--- config.mk ---
export PLATFORM = ihp-sg13g2
export DESIGN_NAME = niosvprocessor_sram_bist_flat
export DESIGN_NICKNAME = d
export VERILOG_FILES = /design/src/rtl/niosvprocessor_sram_bist_pkg.sv /design/src/rtl/niosvprocessor_sram_bist_if.sv /design/src/rtl/niosvprocessor_sram_bist_patgen.sv /design/src/rtl/niosvprocessor_sram_bist.sv /design/src/flat_wrapper.sv
export SDC_FILE = /design/constraint.sdc
export NUM_CORES = 1
export LEC_CHECK = 0
export BUFFER_PORTS_ARGS = -buffer_cell sg13g2_buf_2
export CORE_ASPECT_RATIO = 1.2
export CORE_MARGIN = 20
export CORE_UTILIZATION = 50
export DETAILED_ROUTE_END_ITERATION = 7
export PLACE_DENSITY = 0.75
export SLEW_MARGIN = 5
export SYNTH_ARGS = -nofsm -noshare
export SYNTH_HDL_FRONTEND = slang
export SYNTH_SLANG_ARGS = --single-unit
--- constraint.sdc ---
create_clock -name clk -period 5.3 [get_ports clk]
set_clock_uncertainty 0.05 [all_clocks]
set_input_delay 1.06 -clock clk [delete_from_list [all_inputs] [get_ports clk]]
set_output_delay 1.06 -clock clk [all_outputs]
set_load 0.02 [all_outputs]
--- src/rtl/niosvprocessor_sram_bist_pkg.sv ---
// Shared types and constants for the SRAM built-in self test engine.
package niosvprocessor_sram_bist_pkg;

   typedef enum logic [2:0] {
      ST_IDLE,
      ST_CHECK,
      ST_WRITE,
      ST_READ,
      ST_DRAIN,
      ST_DONE
   } state_t;

   localparam logic [1:0] MODE_ADDR    = 2'd0;
   localparam logic [1:0] MODE_LFSR    = 2'd1;
   localparam logic [1:0] MODE_CHECKER = 2'd2;
   localparam logic [1:0] MODE_CONST   = 2'd3;

   localparam logic [31:0] LFSR_TAPS = 32'h80200003;
   localparam int          ERR_CNT_W = 16;

endpackage

--- src/rtl/niosvprocessor_sram_bist_if.sv ---
// Avalon-MM port between the BIST initiator and the SRAM's second slave port.
interface niosvprocessor_sram_bist_if #(
   parameter int ADDR_W = 17,
   parameter int DATA_W = 32
);
   logic [ADDR_W-1:0]   address;
   logic [DATA_W/8-1:0] byteenable;
   logic                chipselect;
   logic                write;
   logic [DATA_W-1:0]   writedata;
   logic [DATA_W-1:0]   readdata;

   modport master (
      output address, byteenable, chipselect, write, writedata,
      input  readdata
   );

   modport slave (
      input  address, byteenable, chipselect, write, writedata,
      output readdata
   );
endinterface

--- src/rtl/niosvprocessor_sram_bist_patgen.sv ---
// Test pattern generator; reloaded from the seed before the write and read passes
// so both passes produce the identical word sequence.
module niosvprocessor_sram_bist_patgen
   import niosvprocessor_sram_bist_pkg::*;
#(
   parameter int ADDR_W = 17,
   parameter int DATA_W = 32
) (
   input  logic              clk,
   input  logic              reset,
   input  logic [1:0]        mode,
   input  logic [DATA_W-1:0] seed,
   input  logic [ADDR_W-1:0] address,
   input  logic              load,
   input  logic              advance,
   output logic [DATA_W-1:0] word
);

   localparam logic [DATA_W-1:0] TAPS     = DATA_W'(LFSR_TAPS);
   localparam logic [DATA_W-1:0] LFSR_ONE = {{(DATA_W-1){1'b0}}, 1'b1};

   logic [DATA_W-1:0] lfsr_q;

   // Galois LFSR state; an all-zero seed would lock up, so it is replaced by 1.
   always_ff @(posedge clk or posedge reset) begin
      if (reset) begin
         lfsr_q <= '0;
      end else if (load) begin
         lfsr_q <= (seed == '0) ? LFSR_ONE : seed;
      end else if (advance) begin
         lfsr_q <= (lfsr_q >> 1) ^ (lfsr_q[0] ? TAPS : '0);
      end
   end

   // Current pattern word for the access being issued.
   always_comb begin
      word = seed;
      unique case (mode)
         MODE_ADDR:    word = seed ^ DATA_W'(address);
         MODE_LFSR:    word = lfsr_q;
         MODE_CHECKER: word = address[0] ? ~seed : seed;
         MODE_CONST:   word = seed;
         default:      word = seed;
      endcase
   end

endmodule

--- src/rtl/niosvprocessor_sram_bist.sv ---
// SRAM BIST: fills [base, base+count) with a pattern, reads it back, and records mismatches.
module niosvprocessor_sram_bist
   import niosvprocessor_sram_bist_pkg::*;
#(
   parameter int ADDR_W = 17,
   parameter int DATA_W = 32,
   parameter int DEPTH  = 125000,
   parameter int RD_LAT = 1
) (
   input  logic                 clk,
   input  logic                 reset,
   input  logic                 start,
   input  logic                 abort,
   input  logic [ADDR_W-1:0]    base,
   input  logic [ADDR_W:0]      count,
   input  logic [1:0]           mode,
   input  logic [DATA_W-1:0]    seed,
   output logic                 busy,
   output logic                 done,
   output logic                 pass,
   output logic                 range_err,
   output logic [ADDR_W-1:0]    err_addr,
   output logic [DATA_W-1:0]    err_data,
   output logic [ERR_CNT_W-1:0] err_count,
   niosvprocessor_sram_bist_if.master avm
);

   localparam logic [ADDR_W+1:0]    DEPTH_V    = (ADDR_W+2)'(DEPTH);
   localparam logic [ADDR_W:0]      IDX_ONE    = {{ADDR_W{1'b0}}, 1'b1};
   localparam logic [ADDR_W-1:0]    ADDR_ONE   = {{(ADDR_W-1){1'b0}}, 1'b1};
   localparam logic [ERR_CNT_W-1:0] ERR_ONE    = {{(ERR_CNT_W-1){1'b0}}, 1'b1};
   localparam logic [2:0]           DRAIN_LAST = 3'(RD_LAT - 1);

   state_t state, state_next;

   logic [ADDR_W-1:0] base_q, addr_q;
   logic [ADDR_W:0]   count_q, idx_q;
   logic [1:0]        mode_q;
   logic [DATA_W-1:0] seed_q, pat_word;
   logic [2:0]        drain_q;
   logic              cs, wr;

   logic              pipe_valid [RD_LAT];
   logic [ADDR_W-1:0] pipe_addr  [RD_LAT];
   logic [DATA_W-1:0] pipe_exp   [RD_LAT];

   logic              start_ok, abort_now, last_word, range_bad, mismatch;
   logic [ADDR_W+1:0] range_sum;

   assign busy      = (state == ST_CHECK) || (state == ST_WRITE) ||
                      (state == ST_READ)  || (state == ST_DRAIN);
   assign start_ok  = start && !abort && ((state == ST_IDLE) || (state == ST_DONE));
   assign abort_now = abort && busy;
   assign last_word = (idx_q == IDX_ONE);
   assign range_sum = {2'b00, base_q} + {1'b0, count_q};
   assign range_bad = (range_sum > DEPTH_V);
   assign mismatch  = pipe_valid[RD_LAT-1] && !abort_now &&
                      (avm.readdata != pipe_exp[RD_LAT-1]);

   niosvprocessor_sram_bist_patgen #(
      .ADDR_W (ADDR_W),
      .DATA_W (DATA_W)
   ) u_patgen (
      .clk     (clk),
      .reset   (reset),
      .mode    (mode_q),
      .seed    (seed_q),
      .address (addr_q),
      .load    ((state == ST_CHECK) || ((state == ST_WRITE) && last_word)),
      .advance (((state == ST_WRITE) && !last_word) || (state == ST_READ)),
      .word    (pat_word)
   );

   // State register.
   always_ff @(posedge clk or posedge reset) begin
      if (reset) begin
         state <= ST_IDLE;
      end else begin
         state <= state_next;
      end
   end

   // Next-state logic; abort from any busy state overrides everything.
   always_comb begin
      state_next = state;
      unique case (state)
         ST_IDLE, ST_DONE: if (start_ok) state_next = ST_CHECK;
         ST_CHECK: begin
            if (range_bad)             state_next = ST_DONE;
            else if (count_q == '0)    state_next = ST_DONE;
            else                       state_next = ST_WRITE;
         end
         ST_WRITE: if (last_word)             state_next = ST_READ;
         ST_READ:  if (last_word)             state_next = ST_DRAIN;
         ST_DRAIN: if (drain_q == DRAIN_LAST) state_next = ST_DONE;
         default:                             state_next = ST_IDLE;
      endcase
      if (abort_now) state_next = ST_IDLE;
   end

   // Bus strobes and status decoded from the state.
   always_comb begin
      cs   = 1'b0;
      wr   = 1'b0;
      done = 1'b0;
      unique case (state)
         ST_WRITE: begin
            cs = 1'b1;
            wr = 1'b1;
         end
         ST_READ: cs   = 1'b1;
         ST_DONE: done = 1'b1;
         default: ;
      endcase
   end

   assign avm.chipselect = cs;
   assign avm.write      = wr;
   assign avm.byteenable = {(DATA_W/8){cs}};
   assign avm.address    = cs ? addr_q : '0;
   assign avm.writedata  = wr ? pat_word : '0;
   assign pass           = done && (err_count == '0) && !range_err;

   // Operand capture, address walk, drain timer and mismatch bookkeeping.
   always_ff @(posedge clk or posedge reset) begin
      if (reset) begin
         base_q    <= '0;
         count_q   <= '0;
         mode_q    <= '0;
         seed_q    <= '0;
         addr_q    <= '0;
         idx_q     <= '0;
         drain_q   <= '0;
         range_err <= 1'b0;
         err_addr  <= '0;
         err_data  <= '0;
         err_count <= '0;
      end else begin
         if (start_ok) begin
            base_q    <= base;
            count_q   <= count;
            mode_q    <= mode;
            seed_q    <= seed;
            addr_q    <= base;
            range_err <= 1'b0;
            err_addr  <= '0;
            err_data  <= '0;
            err_count <= '0;
         end
         drain_q <= '0;
         unique case (state)
            ST_CHECK: begin
               idx_q <= count_q;
               if (range_bad) range_err <= 1'b1;
            end
            ST_WRITE: begin
               addr_q <= last_word ? base_q : addr_q + ADDR_ONE;
               idx_q  <= last_word ? count_q : idx_q - IDX_ONE;
            end
            ST_READ: begin
               addr_q <= addr_q + ADDR_ONE;
               idx_q  <= idx_q - IDX_ONE;
            end
            ST_DRAIN: drain_q <= drain_q + 3'd1;
            default: ;
         endcase
         if (mismatch) begin
            if (err_count != '1) err_count <= err_count + ERR_ONE;
            if (err_count == '0) begin
               err_addr <= pipe_addr[RD_LAT-1];
               err_data <= avm.readdata;
            end
         end
      end
   end

   // Read pipeline carrying address and expected word until readdata is valid.
   always_ff @(posedge clk or posedge reset) begin
      if (reset) begin
         for (int i = 0; i < RD_LAT; i++) begin
            pipe_valid[i] <= 1'b0;
            pipe_addr[i]  <= '0;
            pipe_exp[i]   <= '0;
         end
      end else if (abort_now) begin
         for (int i = 0; i < RD_LAT; i++) pipe_valid[i] <= 1'b0;
      end else begin
         pipe_valid[0] <= (state == ST_READ);
         pipe_addr[0]  <= addr_q;
         pipe_exp[0]   <= pat_word;
         for (int i = 1; i < RD_LAT; i++) begin
            pipe_valid[i] <= pipe_valid[i-1];
            pipe_addr[i]  <= pipe_addr[i-1];
            pipe_exp[i]   <= pipe_exp[i-1];
         end
      end
   end

endmodule

--- src/flat_wrapper.sv ---
// flat-port wrapper written by rule: the top's interface ports become plain ports
module niosvprocessor_sram_bist_flat import niosvprocessor_sram_bist_pkg::*;
#(
   parameter int ADDR_W = 17,
   parameter int DATA_W = 32,
   parameter int DEPTH  = 125000,
   parameter int RD_LAT = 1
)
  (clk, reset, start, abort, base, count, mode, seed, busy, done, pass, range_err, err_addr, err_data, err_count, avm_address, avm_byteenable, avm_chipselect, avm_write, avm_writedata, avm_readdata);
  niosvprocessor_sram_bist_if #(.ADDR_W(ADDR_W), .DATA_W(DATA_W)) avm_i ();
  input  logic clk;
  input  logic reset;
  input  logic start;
  input  logic abort;
  input  logic [ADDR_W-1:0] base;
  input  logic [ADDR_W:0] count;
  input  logic [1:0] mode;
  input  logic [DATA_W-1:0] seed;
  output logic busy;
  output logic done;
  output logic pass;
  output logic range_err;
  output logic [ADDR_W-1:0] err_addr;
  output logic [DATA_W-1:0] err_data;
  output logic [ERR_CNT_W-1:0] err_count;
  output wire logic [$bits(avm_i.address)-1:0] avm_address;
  output wire logic [$bits(avm_i.byteenable)-1:0] avm_byteenable;
  output wire logic [$bits(avm_i.chipselect)-1:0] avm_chipselect;
  output wire logic [$bits(avm_i.write)-1:0] avm_write;
  output wire logic [$bits(avm_i.writedata)-1:0] avm_writedata;
  input wire logic [$bits(avm_i.readdata)-1:0] avm_readdata;
  assign avm_address = avm_i.address;
  assign avm_byteenable = avm_i.byteenable;
  assign avm_chipselect = avm_i.chipselect;
  assign avm_write = avm_i.write;
  assign avm_writedata = avm_i.writedata;
  assign avm_i.readdata = avm_readdata;
  niosvprocessor_sram_bist #(.ADDR_W(ADDR_W), .DATA_W(DATA_W), .DEPTH(DEPTH), .RD_LAT(RD_LAT)) u_core (.clk(clk), .reset(reset), .start(start), .abort(abort), .base(base), .count(count), .mode(mode), .seed(seed), .busy(busy), .done(done), .pass(pass), .range_err(range_err), .err_addr(err_addr), .err_data(err_data), .err_count(err_count), .avm(avm_i));
endmodule
# --- Word-level counts from Yosys, hierarchy flattened ---
# Cells that the tools add are included.
classes:
  n_bitwise: 3
  n_lt_le_gt_ge: 1
  add_sub_neg: 5
  n_reduce_logical: 31
  mux: 38
  eq_ne: 15
ops:
  columns: ["operator", "n"]
  rows:
  - ["two-way mux 32 bit", 9]
  - ["case mux 32 bit (4 select lines)", 1]
  - ["two-way mux 17 bit", 6]
  - ["case mux 18 bit (3 select lines)", 1]
  - ["two-way mux 16 bit", 3]
  - ["case mux 17 bit (2 select lines)", 1]
  - ["zero test 32 bit", 1]
  - ["!= test 32 bit", 1]
  - ["inverter 32 bit", 1]
  - ["XOR 31 x 32 -> 32 bit", 1]
  - ["XOR 32 x 17 -> 32 bit", 1]
  - ["two-way mux 3 bit", 8]
  - ["adder 17 x 18 -> 19 bit", 1]
  - ["> comparator 19 x 17 -> 1 bit (second input constant)", 1]
  - ["== test 18 x 1 -> 1 bit (second input constant)", 1]
  - ["zero test 18 bit", 1]
  - ["two-way mux 18 bit", 1]
  - ["subtractor 18 x 1 -> 18 bit (second input constant)", 1]
  - ["adder 17 x 1 -> 17 bit (second input constant)", 1]
  - ["adder 16 x 1 -> 16 bit (second input constant)", 1]
  - ["zero test 16 bit", 1]
  - ["!= test 16 bit (second input constant)", 1]
  - ["case mux 3 bit (5 select lines)", 1]
  - ["logical AND 1 bit", 9]
  - ["17 further kinds", 39]
totals:
  reg_bits: 258
  elab_cells: 109

# --- Depth between registers and ports, before layout ---
# Gate-level depths: netlist (run 1).
logic_depth:
  word_depth: 9
  mapped_depth: 14

# --- By module ---
# A second synthesis (run 1) with hierarchy kept.
unflattened:
  hier_cells: 1678
  hier_area_um2: 27452.5
modules_own_cells:
  columns: ["mod", "n_inst", "area_per_inst_um2", "cells_per_inst"]
  rows:
  - ["niosvprocessor_sram_bist", 1, 21793.4, 1274]
  - ["niosvprocessor_sram_bist_patgen", 1, 5659.1, 404]

# --- Worst setup path after synthesis (run 1) ---
# OpenSTA, ideal clock, no wires.
synth_timing:
  path_type: "input port to flip-flop"
  start: "in abort"
  end: "reg u_core.mode_q[0]"
  t_arrival_ns: 2.283
  slack_ns: 2.845
  n_path_buf: 5
  cell_stages: 8
  path_cell_list: "buf_8 > nand2b_1 > nor3_1 > buf_1 > buf_1 > buf_1 > buf_1 > mux2_1"
synth_between:
  elab_chain_len: 3
synth_lines:
  columns: ["item", "line_no", "source"]
  rows:
  - ["start, declared", "flat_wrapper.sv:14", "input logic abort;"]
  - ["zero test 1 bit", "niosvprocessor_sram_bist.sv:52", "assign start_ok = start && !abort && ((state == ST_IDLE) || (state == ST_DONE));"]
  - ["logical AND 1 bit (2 in series)", "niosvprocessor_sram_bist.sv:52", null]
  - ["end signal, assigned", "niosvprocessor_sram_bist.sv:142", "mode_q <= mode;"]
  - ["end, declared", "niosvprocessor_sram_bist.sv:38", "logic [1:0] mode_q;"]
# Every way passes these cells.
# A chain may end at the register's enable or synchronous reset.

# --- Worst setup path after layout (run 1) ---
layout_timing:
  start: "reg u_core.mode_q[1]"
  end: "out avm_writedata[24]"
layout_between:
  elab_chain_len: 3
layout_lines:
  columns: ["item", "line_no", "source"]
  rows:
  - ["== test 2 bit, or another cell as far along", "niosvprocessor_sram_bist_patgen.sv:38", "unique case (mode)"]
  - ["case mux 32 bit (4 select lines) (*)", "niosvprocessor_sram_bist_patgen.sv:38", null]
  - ["two-way mux 32 bit (*)", "niosvprocessor_sram_bist.sv:121", "assign avm.writedata = wr ? pat_word : '0;"]
  - ["end, declared", "flat_wrapper.sv:30", "output wire logic [$bits(avm_i.writedata)-1:0] avm_writedata;"]
# Mark *: on every way between the ends. The rest lies on a longest branch, timed or not.

==> run_results.csv, run 1 <==
group,metric,value,unit
worst_setup_path,worst_ep_arrival_time,1.86,ns
timing,grt_setup_unrepaired,"no",
cts,cts_max_level,3,
worst_setup_path,start_kind,"register",
cts,ctsResizeCount,0,
synthesis,ys_ff_latch,258,
place,placed_area,28400,µm²
grt,grt_pass1_wl,94800,µm
route,wl_metal3,26600,µm
worst_setup_path,crit_chain,"buf_1, nand3b_1, nor2b_1, buf_1, a221oi_1, nor2_1, buf_2",
timing,fmax,337,MHz
route,top_layer_used,"Metal5",
worst_setup_path,critPathMostFrequentCell,"buf_1",
synthesis,yosysSeqAreaShare,47.5,%
run,drv_cap,0,
worst_setup_path,critPathSlowestCell,"a221oi_1",
hold_path,worst_hold_path_type,"register to register",
die,pin_count,229,
synthesis,synth_fp_nets,1785,
die,rows,66,
timing,hold_ws,0.234,ns
synthesis,yosysUniqueCellTypes,37,
cells_and_area,postLayoutCoreUtil,58.0,%
worst_setup_path,end_kind,"output port",
cts,cts-buffers-inserted,42,
worst_setup_path,critical_path.top_delay_family,"buffers and inverters",
synthesis,yosysWarnings,1,
place,portBuffers,228,
die,initial_core_util,50.7,%
grt,antenna_found_initial,0,
place,place.gp.congestion,0.511,
timing,post-route-period-util,56.0,%
cells_and_area,nets,2062,
cts,cts_root_buf,"buf_8",
grt,overflow,0,
power_and_ir_drop,p_leak,1590,nW
die,die_y,293,µm
cts,cts_tree,"done",
die,die_x,251,µm
grt,grt_start_max_net_pins,9,
cts,insertion_delay,0.31,ns
route,wire_per_inst,33.0,µm
timing,slew_headroom,70.9,%
die,taps,0,
route,wl_metal2,33400,µm
place,hpwl,51900,µm
synthesis,synthFlopType,"dfrbpq_1",
grt,gr-usage-all-layers,11.3,%
cts,cts_setup_buffers,0,
worst_setup_path,slowest_delay,0.40,ns
synthesis,syn_inst,1680,
cells_and_area,antenna_cells_inserted,0,
route,drc,0,
timing,drv_fanout,0,
die,fp.dieArea,73400,µm²
power_and_ir_drop,p_per_area,317,nW/µm²
power_and_ir_drop,ir_drop,0.00591,V
cells_and_area,drive_gt1_share,14.8,%
worst_setup_path,critPathBufInv,3,
cts,hold_buffers,0,
synthesis,postSynthAreaPerCell,15.8,µm²
worst_setup_path,worstPathMaxFanout,8,
timing,finalSetupTns,0,ns
worst_setup_path,crit_required,4.19,ns
worst_setup_path,path_class,"register to output port",
timing,fin_crit,2.97,ns
route,num_vias,13500,
route,antenna_left,0,
cells_and_area,stdcell_area,30400,µm²
cts,cts.sinks,258,
status,status,"complete, no violations",
route,routed_wl,64700,µm
cells_and_area,synthToLayoutAreaGrowth,14.4,%
route,drt-vias-per-instance,6.85,
die,core_area,52500,µm²
power_and_ir_drop,total_power,9.66,mW
cts,ctsLongestPathBuffers,3,
cts,path_clk_slew,0.02,ns
timing,finalMaxSlewViolations,0,
timing,worst_pin_slew,0.730,ns
synthesis,syn_area,26600,µm²
route,drtIter0Drc,894,
timing,finalHoldViolations,0,
route,dr.pass1.iters,4,
grt,grt_pass1_vias,12700,
timing,setup_viol,0,
route,metal4_wirelength,4640,µm
## layout by cell type, fill, tap and decap left out, types with 3 or more instances in the layout
| master | n |
|---|---|
| nand4_1 | 22 |
| nor2_2 | 6 |
| or3_1 | 5 |
| nor2_1 | 121 |
| o21ai_1 | 202 |
| or2_1 | 13 |
| buf_2 | 228 |
| a21oi_1 | 106 |
| inv_1 | 83 |
| mux2_1 | 83 |
| nand3_1 | 71 |
| and2_1 | 75 |
| nor4_1 | 26 |
| or4_1 | 3 |
| a22oi_1 | 40 |
| xor2_1 | 27 |
| and3_1 | 8 |
| buf_1 | 173 |
| buf_8 | 9 |
| dfrbpq_1 | 258 |
| nand3b_1 | 19 |
| and4_1 | 5 |
| nand2b_1 | 46 |
| nor3_1 | 33 |
| xnor2_1 | 44 |
| nand2_1 | 135 |
| nor2b_1 | 17 |
| a221oi_1 | 46 |
| buf_16 | 41 |
| a21o_1 | 11 |
## worst paths after layout
path,cells past startpoint,slack [ns],startpoint,end
worst min-delay path,2,0.23,u_core.err_data[11]$_DFF_PP0_,u_core.err_data[11]$_DFF_PP0_
worst max register to register,11,2.92,u_core.base_q[1]$_DFFE_PP0P_,u_core.range_err$_DFF_PP0_
max in group asynchronous,7,3.03,reset,u_core.seed_q[12]$_DFFE_PP0P_
min in group asynchronous,2,1.03,reset,u_core.base_q[11]$_DFFE_PP0P_
worst min register to register,2,0.23,u_core.err_data[11]$_DFF_PP0_,u_core.err_data[11]$_DFF_PP0_
worst max-delay path,7,2.33,u_core.mode_q[1]$_DFFE_PP0P_,avm_writedata[24]
## final cells by class
class / count / area (µm²)
Fill cell: 2723 / 22000
Sequential cell: 258 / 12600
Multi-Input combinational cell: 1170 / 11900
Timing Repair Buffer: 401 / 3320
Clock buffer: 50 / 2070
Inverter: 84 / 459
## per-stage QoR
stage	instances	setup WS, ns
2_1_floorplan	1680	1.78
3_3_place_gp	1913	2.22
3_5_place_dp	1913	2.11
4_1_cts	1963	2.32
5_1_grt	1963	2.14
6_report	1963	2.33
## registers in the layout (all words and copies together) (netlist names)
register	cells
u_core.err_data	32
u_core.pipe_exp	32
u_core.seed_q	32
u_core.u_patgen.lfsr_q	32
u_core.count_q	18
u_core.idx_q	18
u_core.addr_q	17
u_core.base_q	17
u_core.err_addr	17
u_core.pipe_addr	17
u_core.err_count	16
u_core.drain_q	3
u_core.state	3
u_core.mode_q	2
u_core.pipe_valid	1
u_core.range_err	1
## metal layers
metal / GRT usage [%] / vias to the layer above
Metal2: 29.7 / 6290
Metal3: 16.2 / 589
Metal5: 0 / -
Metal1: - / 6555
Metal4: 0.735 / 16
## worst register-to-register path: stages, from the launching register on
cell	delay, ns
dfrbpq_1	0.27
a22oi_1	0.12
o21ai_1	0.24
a21oi_2	0.15
or4_1	0.28
a21oi_1	0.13
nor3_1	0.07
o21ai_1	0.11
and4_1	0.22
a22oi_1	0.12
nor4_1	0.35
a21o_1	0.15
## synth_stat cells, types with 11 or more instances
master,count,area share (%)
a21oi_1,106,3.6
a21o_1,11,0.52
xor2_1,27,1.5
o21ai_1,202,6.9
and2_1,75,2.6
a221oi_1,46,2.5
nor2_1,121,3.3
a22oi_1,40,1.6
xnor2_1,44,2.4
buf_2,19,0.65
mux2_1,83,5.7
nand3b_1,19,0.91
nor4_1,26,1.1
nor3_1,33,1.1
or2_1,13,0.44
nor2b_1,17,0.58
inv_1,84,1.7
nand2_1,135,3.7
buf_1,125,3.4
nand2b_1,46,1.6
nand4_1,22,0.90
buf_4,13,0.71
nand3_1,71,2.4
dfrbpq_1,258,47
## kinds of logic after synthesis
| kind of cell | synth area share (%) |
|---|---|
| AOI/OAI and AO/OA | 15.2 |
| xor gates and xnor gates | 3.87 |
| buffers and inverters | 7.62 |
| DFF | 47.5 |
| muxes | 5.73 |
| and+or+nand+nor | 20.1 |
## power by group
group | internal, mW | switching, mW | total (mW)
sequential | 3.86 | 0.653 | 4.51
combinational | 1.37 | 1.93 | 3.30
clock | 1.24 | 0.607 | 1.85
Note: power is estimated with default switching activity, not from simulation.
==> run 2: changes to the inputs <==
ABC_AREA = 1   (was default)
PLACE_DENSITY = 0.76   (was 0.75)
clock period = 2.7 ns   (was 5.3 ns; I/O delays follow)
==> run 2 against run 1 <==
  * Via count down 3.6%
  * Utilization is 3.1 points higher
  * Worst setup slack lost 2.1 ns
  * Largest power group unchanged
  * Die area down 5.5%
  * Critical endpoint is now avm_writedata[30]
  * Wire length decreased by 6.0%
  * Sequential share of layout area increased by 1.1 points
  * Non-clock buffer count increased by 2
  * Combinational power rose by 77%
  * Register-to-register slack worse by 2.5 ns
  * Global-route usage is essentially flat
  * Sequential cell count is the same
==> run_results.csv, run 2 <==
group,metric,value,unit
status,status,"complete, no violations",
cells_and_area,final_cell_mix,"dfrbpq_1 (258), buf_2 (235), inv_1 (230)",
synthesis,synthTopCellsByArea,"dfrbpq_1 (51%), o21ai_1 (7.4%), a21oi_1 (5.2%)",
grt,gr-usage-all-layers,11.3,%
timing,hold_ws,0.240,ns
route,drt-vias-per-instance,6.35,
timing,fmax,405,MHz
cts,cts.sinks,258,
synthesis,post-synth-top-area-fraction,50.8,%
cts,ctsLongestPathBuffers,3,
die,die_x,244,µm
place,dp_worst_setup_slack,0.187,ns
worst_setup_path,critical_path.top_delay_family,"buffers and inverters",
timing,finalHoldViolations,0,
timing,finalMaxSlewViolations,0,
grt,grt_start_max_net_pins,9,
synthesis,syn_area,24900,µm²
cells_and_area,final_common_cell,"dfrbpq_1",
synthesis,syn_inst,1684,
worst_setup_path,crit_chain,"inv_1, nor2_1, nor2_1, nor2_1, buf_1, buf_1, o21ai_1, and2_1, buf_2",
cts,insertion_delay,0.31,ns
worst_setup_path,worst_r2r_path_depth,25,
cts,cts_root_buf,"buf_8",
cts,hold_buffers,0,
synthesis,yosysUniqueCellTypes,28,
timing,setup_viol,0,
route,num_vias,13000,
worst_setup_path,worst_ep_arrival_time,1.88,ns
cts,cts_setup_buffers,0,
timing,setup_ws,0.232,ns
die,initial_core_util,51.4,%
cells_and_area,stdcell_area,29600,µm²
cts,cts_tree,"done",
worst_setup_path,critPathBufInv,4,
cells_and_area,antenna_cells_inserted,0,
cts,cts_max_level,3,
worst_setup_path,start_kind,"register",
die,core_area,48500,µm²
synthesis,ys_ff_latch,258,
worst_setup_path,critPathMostFrequentCell,"nor2_1",
worst_setup_path,end_kind,"output port",
grt,grt_pass1_wl,91000,µm
die,die_y,284,µm
hold_path,worst_hold_path_type,"register to register",
cells_and_area,postLayoutCoreUtil,61.1,%
synthesis,yosysSeqAreaShare,50.8,%
run,drv_cap,0,
cells_and_area,drive_gt1_share,16.2,%
synthesis,synth_largest_area_cell,"dfrbpq_1",
die,taps,0,
timing,drv_fanout,0,
route,dr.pass1.iters,4,
route,wl_metal3,26900,µm
timing,slew_headroom,85.9,%
grt,grt_pass1_vias,12700,
route,wl_metal2,30800,µm
die,pin_count,229,
worst_setup_path,slowest_delay,0.24,ns
grt,antenna_found_initial,0,
route,drc,0,
timing,post-route-period-util,91.4,%
die,rows,63,
place,placed_area,27600,µm²
route,drtIter0Drc,879,
power_and_ir_drop,p_leak,1370,nW
synthesis,synth_most_common_cell,"dfrbpq_1",
cts,cts-buffers-inserted,42,
hold_path,worstHoldPathCells,2,
cts,ctsResizeCount,0,
timing,grt_setup_unrepaired,"no",
worst_setup_path,crit_required,2.11,ns
power_and_ir_drop,ir_drop,0.0275,V
timing,fin_crit,2.47,ns
place,portBuffers,228,
cells_and_area,synthToLayoutAreaGrowth,19.0,%
synthesis,synth_fp_nets,1789,
synthesis,yosysWarnings,1,
route,wire_per_inst,29.8,µm
route,antenna_left,0,
route,routed_wl,60800,µm
worst_setup_path,critPathSlowestCell,"buf_1",
die,fp.dieArea,69300,µm²
place,hpwl,49600,µm
synthesis,synthFlopType,"dfrbpq_1",
power_and_ir_drop,p_per_area,599,nW/µm²
grt,overflow,0,
worst_setup_path,path_class,"register to output port",
place,place.gp.congestion,0.552,
timing,worst_pin_slew,0.353,ns
synthesis,synth.top_cells.by_count,"dfrbpq_1 (258), inv_1 (231), o21ai_1 (203), nor2_1 (173), nand2_1 (159)",
worst_setup_path,cp_num_cells,9,
synthesis,postSynthAreaPerCell,14.8,µm²
worst_setup_path,worstPathMaxFanout,8,
route,metal4_wirelength,3140,µm
timing,finalSetupTns,0,ns
cts,path_clk_slew,0.03,ns
cells_and_area,nets,2140,
run 2: cells by family (layout without fill, tap and decap cells):
family                    Yosys count  in the layout  share of synthesized area, %
and+or+nand+nor                   572            572                          19.0
xor gates and xnor gates           55             55                          3.21
DFF                               258            258                          50.8
buffers and inverters             336            693                          8.14
muxes                              33             33                          2.40
AOI/OAI and AO/OA                 430            430                          16.5
run 2: path summary, 6_finish.rpt:
check | startpoint | end | slack [ns]
min in group asynchronous | reset | u_core.pipe_exp[5]$_DFFE_PP0N_ | 0.43
setup / recovery | u_core.addr_q[0]$_DFFE_PP0P_ | avm_writedata[30] | 0.23
setup reg to reg | u_core.count_q[1]$_DFFE_PP0P_ | u_core.state[2]$_DFFE_PP0P_ | 0.44
hold reg to reg | u_core.err_data[9]$_DFF_PP0_ | u_core.err_data[9]$_DFF_PP0_ | 0.24
max in group asynchronous | reset | u_core.seed_q[28]$_DFFE_PP0P_ | 1.36
hold / removal | u_core.err_data[9]$_DFF_PP0_ | u_core.err_data[9]$_DFF_PP0_ | 0.24
run 2: per-stage QoR:
| stage | power (mW) | std cells |
|---|---|---|
| 2_1_floorplan | 12.0 | 1684 |
| 6_report | 17.7 | 2041 |
| 3_3_place_gp | 13.8 | 1991 |
| 3_5_place_dp | 14.0 | 1991 |
| 4_1_cts | 17.7 | 2041 |
| 5_1_grt | 18.6 | 2041 |
run 2: per-layer routing:
layer	vias up	part of all wire, %	global-route usage (%)
Metal5	-	0	0
Metal4	0	5.2	0.449
Metal3	484	44	17.7
Metal2	5986	51	28.3
Metal1	6499	-	-
run 2: layout make-up:
type                    count  area [µm²]
clock buffers              50        2070
fillers                  2504       18800
inverters                 240        1330
multi-input cells        1090       10200
flip-flops and latches    258       12600
repair buffers            403        3350
run 2: where the power goes:
part / switching [mW] / internal, mW / total, mW
logic: 3.74 / 2.11 / 5.85
registers: 0.843 / 7.42 / 8.26
clock network: 1.19 / 2.44 / 3.63
run 2: worst register-to-register path, stage delays in order (launching register included):
cell and delay [ns]:
dfrbpq_1 0.24, nor2_1 0.07, o21ai_1 0.15, nand2_2 0.08
nand2_2 0.05, nand2_2 0.05, nand3_1 0.06, nand2_2 0.06
nand2_2 0.04, nand2_2 0.06, nand2_2 0.04, nand3_1 0.12
nand2_2 0.06, nand3_1 0.11, nand2_2 0.07, nand3_1 0.13
nand2_2 0.06, nand3_1 0.15, nand3_1 0.10, nand2_2 0.06
nand2_2 0.04, nand3_1 0.11, nand2_2 0.06, nand2_1 0.05
nand2_1 0.04, nand2_1 0.05
==> run 3: changes to the inputs <==
PLACE_DENSITY = 0.74   (was 0.76)
==> run 3 against run 2 <==
  * Power is essentially flat
  * Hold slack lost 0.019 ns
  * Die area is the same
  * Final cell count grew 0.29%
  * Sequential cell count is the same
  * Clock power is essentially flat
  * Worst setup slack lost 0.028 ns
  * First-iteration DRC count shrank 0.57%
  * Critical path type unchanged
  * Highest routed layer is now Metal5
==> run_results.csv, run 3 (synthesis results as in run 2) <==
group,metric,value,unit
status,status,"complete, no violations",
run,drv_cap,0,
cts,cts_tree,"done",
die,die_x,244,µm
timing,fmax,401,MHz
grt,grt_pass1_wl,91700,µm
worst_setup_path,worst_ep_arrival_time,1.91,ns
worst_setup_path,crit_required,2.11,ns
route,num_vias,13000,
timing,drv_fanout,0,
hold_path,worst_hold_path_type,"register to register",
place,placed_area,27600,µm²
route,top_layer_used,"Metal5",
route,dr.pass1.iters,5,
cells_and_area,synthToLayoutAreaGrowth,19.4,%
power_and_ir_drop,p_per_area,597,nW/µm²
grt,grt_start_max_net_pins,9,
grt,antenna_found_initial,0,
worst_setup_path,worstPathMaxFanout,8,
worst_setup_path,critical_path.top_delay_family,"buffers and inverters",
place,portBuffers,228,
timing,setup_viol,0,
route,drc,0,
cts,path_clk_slew,0.02,ns
worst_setup_path,critPathMostFrequentCell,"buf_1",
timing,finalMaxSlewViolations,0,
timing,fin_crit,2.50,ns
place,hpwl,49300,µm
power_and_ir_drop,p_leak,1360,nW
worst_setup_path,critPathSlowestCell,"dfrbpq_1",
worst_setup_path,r2r_slack,0.40,ns
route,routed_wl,61200,µm
cells_and_area,nets,2146,
cts,cts_max_level,3,
worst_setup_path,path_class,"register to output port",
cts,cts_setup_buffers,0,
cells_and_area,stdcell_area,29700,µm²
cells_and_area,drive_gt1_share,16.5,%
die,rows,63,
worst_setup_path,slowest_delay,0.19,ns
route,drt-vias-per-instance,6.33,
route,wl_metal3,27000,µm
timing,post-route-period-util,92.4,%
cells_and_area,final_common_cell,"dfrbpq_1",
route,wl_metal2,30300,µm
grt,overflow,0,
cts,ctsLongestPathBuffers,3,
cts,cts-buffers-inserted,42,
die,taps,0,
grt,gr-usage-all-layers,11.4,%
cts,cts_root_buf,"buf_8",
power_and_ir_drop,ir_drop,0.0142,V
route,drtIter0Drc,874,
timing,worst_pin_slew,0.420,ns
route,metal4_wirelength,3830,µm
timing,slew_headroom,83.3,%
worst_setup_path,start_kind,"register",
worst_setup_path,end_kind,"output port",
cts,insertion_delay,0.31,ns
die,initial_core_util,51.4,%
cells_and_area,antenna_cells_inserted,0,
worst_setup_path,critPathBufInv,7,
timing,finalHoldViolations,0,
power_and_ir_drop,total_power,17.7,mW
die,core_area,48500,µm²
cts,cts.sinks,258,
die,pin_count,229,
worst_setup_path,crit_chain,"inv_1, nor2_2, inv_2, nor2_1, buf_1, buf_1, buf_1, buf_1, and2_1, buf_2",
place,place.gp.congestion,0.541,
route,wire_per_inst,29.9,µm
cells_and_area,final_cell_mix,"dfrbpq_1 (258), buf_2 (236), inv_1 (229)",
timing,finalSetupTns,0,ns
grt,grt_pass1_vias,12800,
route,antenna_left,0,
die,fp.dieArea,69300,µm²
die,die_y,284,µm
## run 3: routing by layer
metal / up-vias / global-route usage [%]
Metal1: 6514 / -
Metal2: 5944 / 27.9
Metal3: 489 / 17.7
Metal4: 16 / 0.936
Metal5: - / 0.0808
## run 3: layout make-up
| class | count | area (µm²) |
|---|---|---|
| clock buffer | 50 | 2070 |
| fill | 2538 | 18700 |
| inverter | 240 | 1330 |
| multi-input combinational | 1090 | 10200 |
| sequential | 258 | 12600 |
| timing repair buffer | 409 | 3440 |
## run 3: report_power, final
part	total, mW	internal (mW)	switching [mW]
clock	3.63	2.44	1.19
combinational	5.85	2.12	3.73
sequential	8.25	7.42	0.836
## run 3: path summary, 6_finish.rpt
| path | end | cells after the start | start |
|---|---|---|---|
| setup / recovery | avm_writedata[2] | 10 | u_core.state[1]$_DFFE_PP0P_ |
| hold / removal | u_core.drain_q[0]$_DFF_PP0_ | 1 | u_core.drain_q[0]$_DFF_PP0_ |
| setup reg to reg | u_core.u_patgen.lfsr_q[27]$_DFFE_PP0P_ | 12 | u_core.state[1]$_DFFE_PP0P_ |
| hold reg to reg | u_core.drain_q[0]$_DFF_PP0_ | 1 | u_core.drain_q[0]$_DFF_PP0_ |
| max in group asynchronous | u_core.u_patgen.lfsr_q[31]$_DFFE_PP0P_ | 5 | reset |
| min in group asynchronous | u_core.err_count[7]$_DFF_PP0_ | 3 | reset |
## run 3: worst register-to-register path: cells and delay by family (launching register included)
family	cells	stage delay, ns
AO/OA/AOI/OAI	3	0.22
buffers and inverters	5	0.75
flip-flops	1	0.19
AND/OR/NAND/NOR	4	0.96
## run 3: what timing repair did
action                     CTS  global route
setup endpoints to repair    0            24
hold buffers                 0             0
resized for setup            0             3
## run 3: metrics by stage
| stage | utilization (%) | instances | hold slack, ns | worst slack, ns |
|---|---|---|---|---|
| floorplan | - | 1684 | 0.195 | 0.769 |
| global placement | 57.0 | 1997 | 0.206 | 0.309 |
| detailed placement | 57.0 | 1997 | 0.212 | 0.233 |
| CTS | 61.3 | 2047 | 0.217 | 0.0195 |
| global route | 61.3 | 2047 | 0.255 | -0.00613 |
| finish | 61.3 | 2047 | 0.221 | 0.205 |
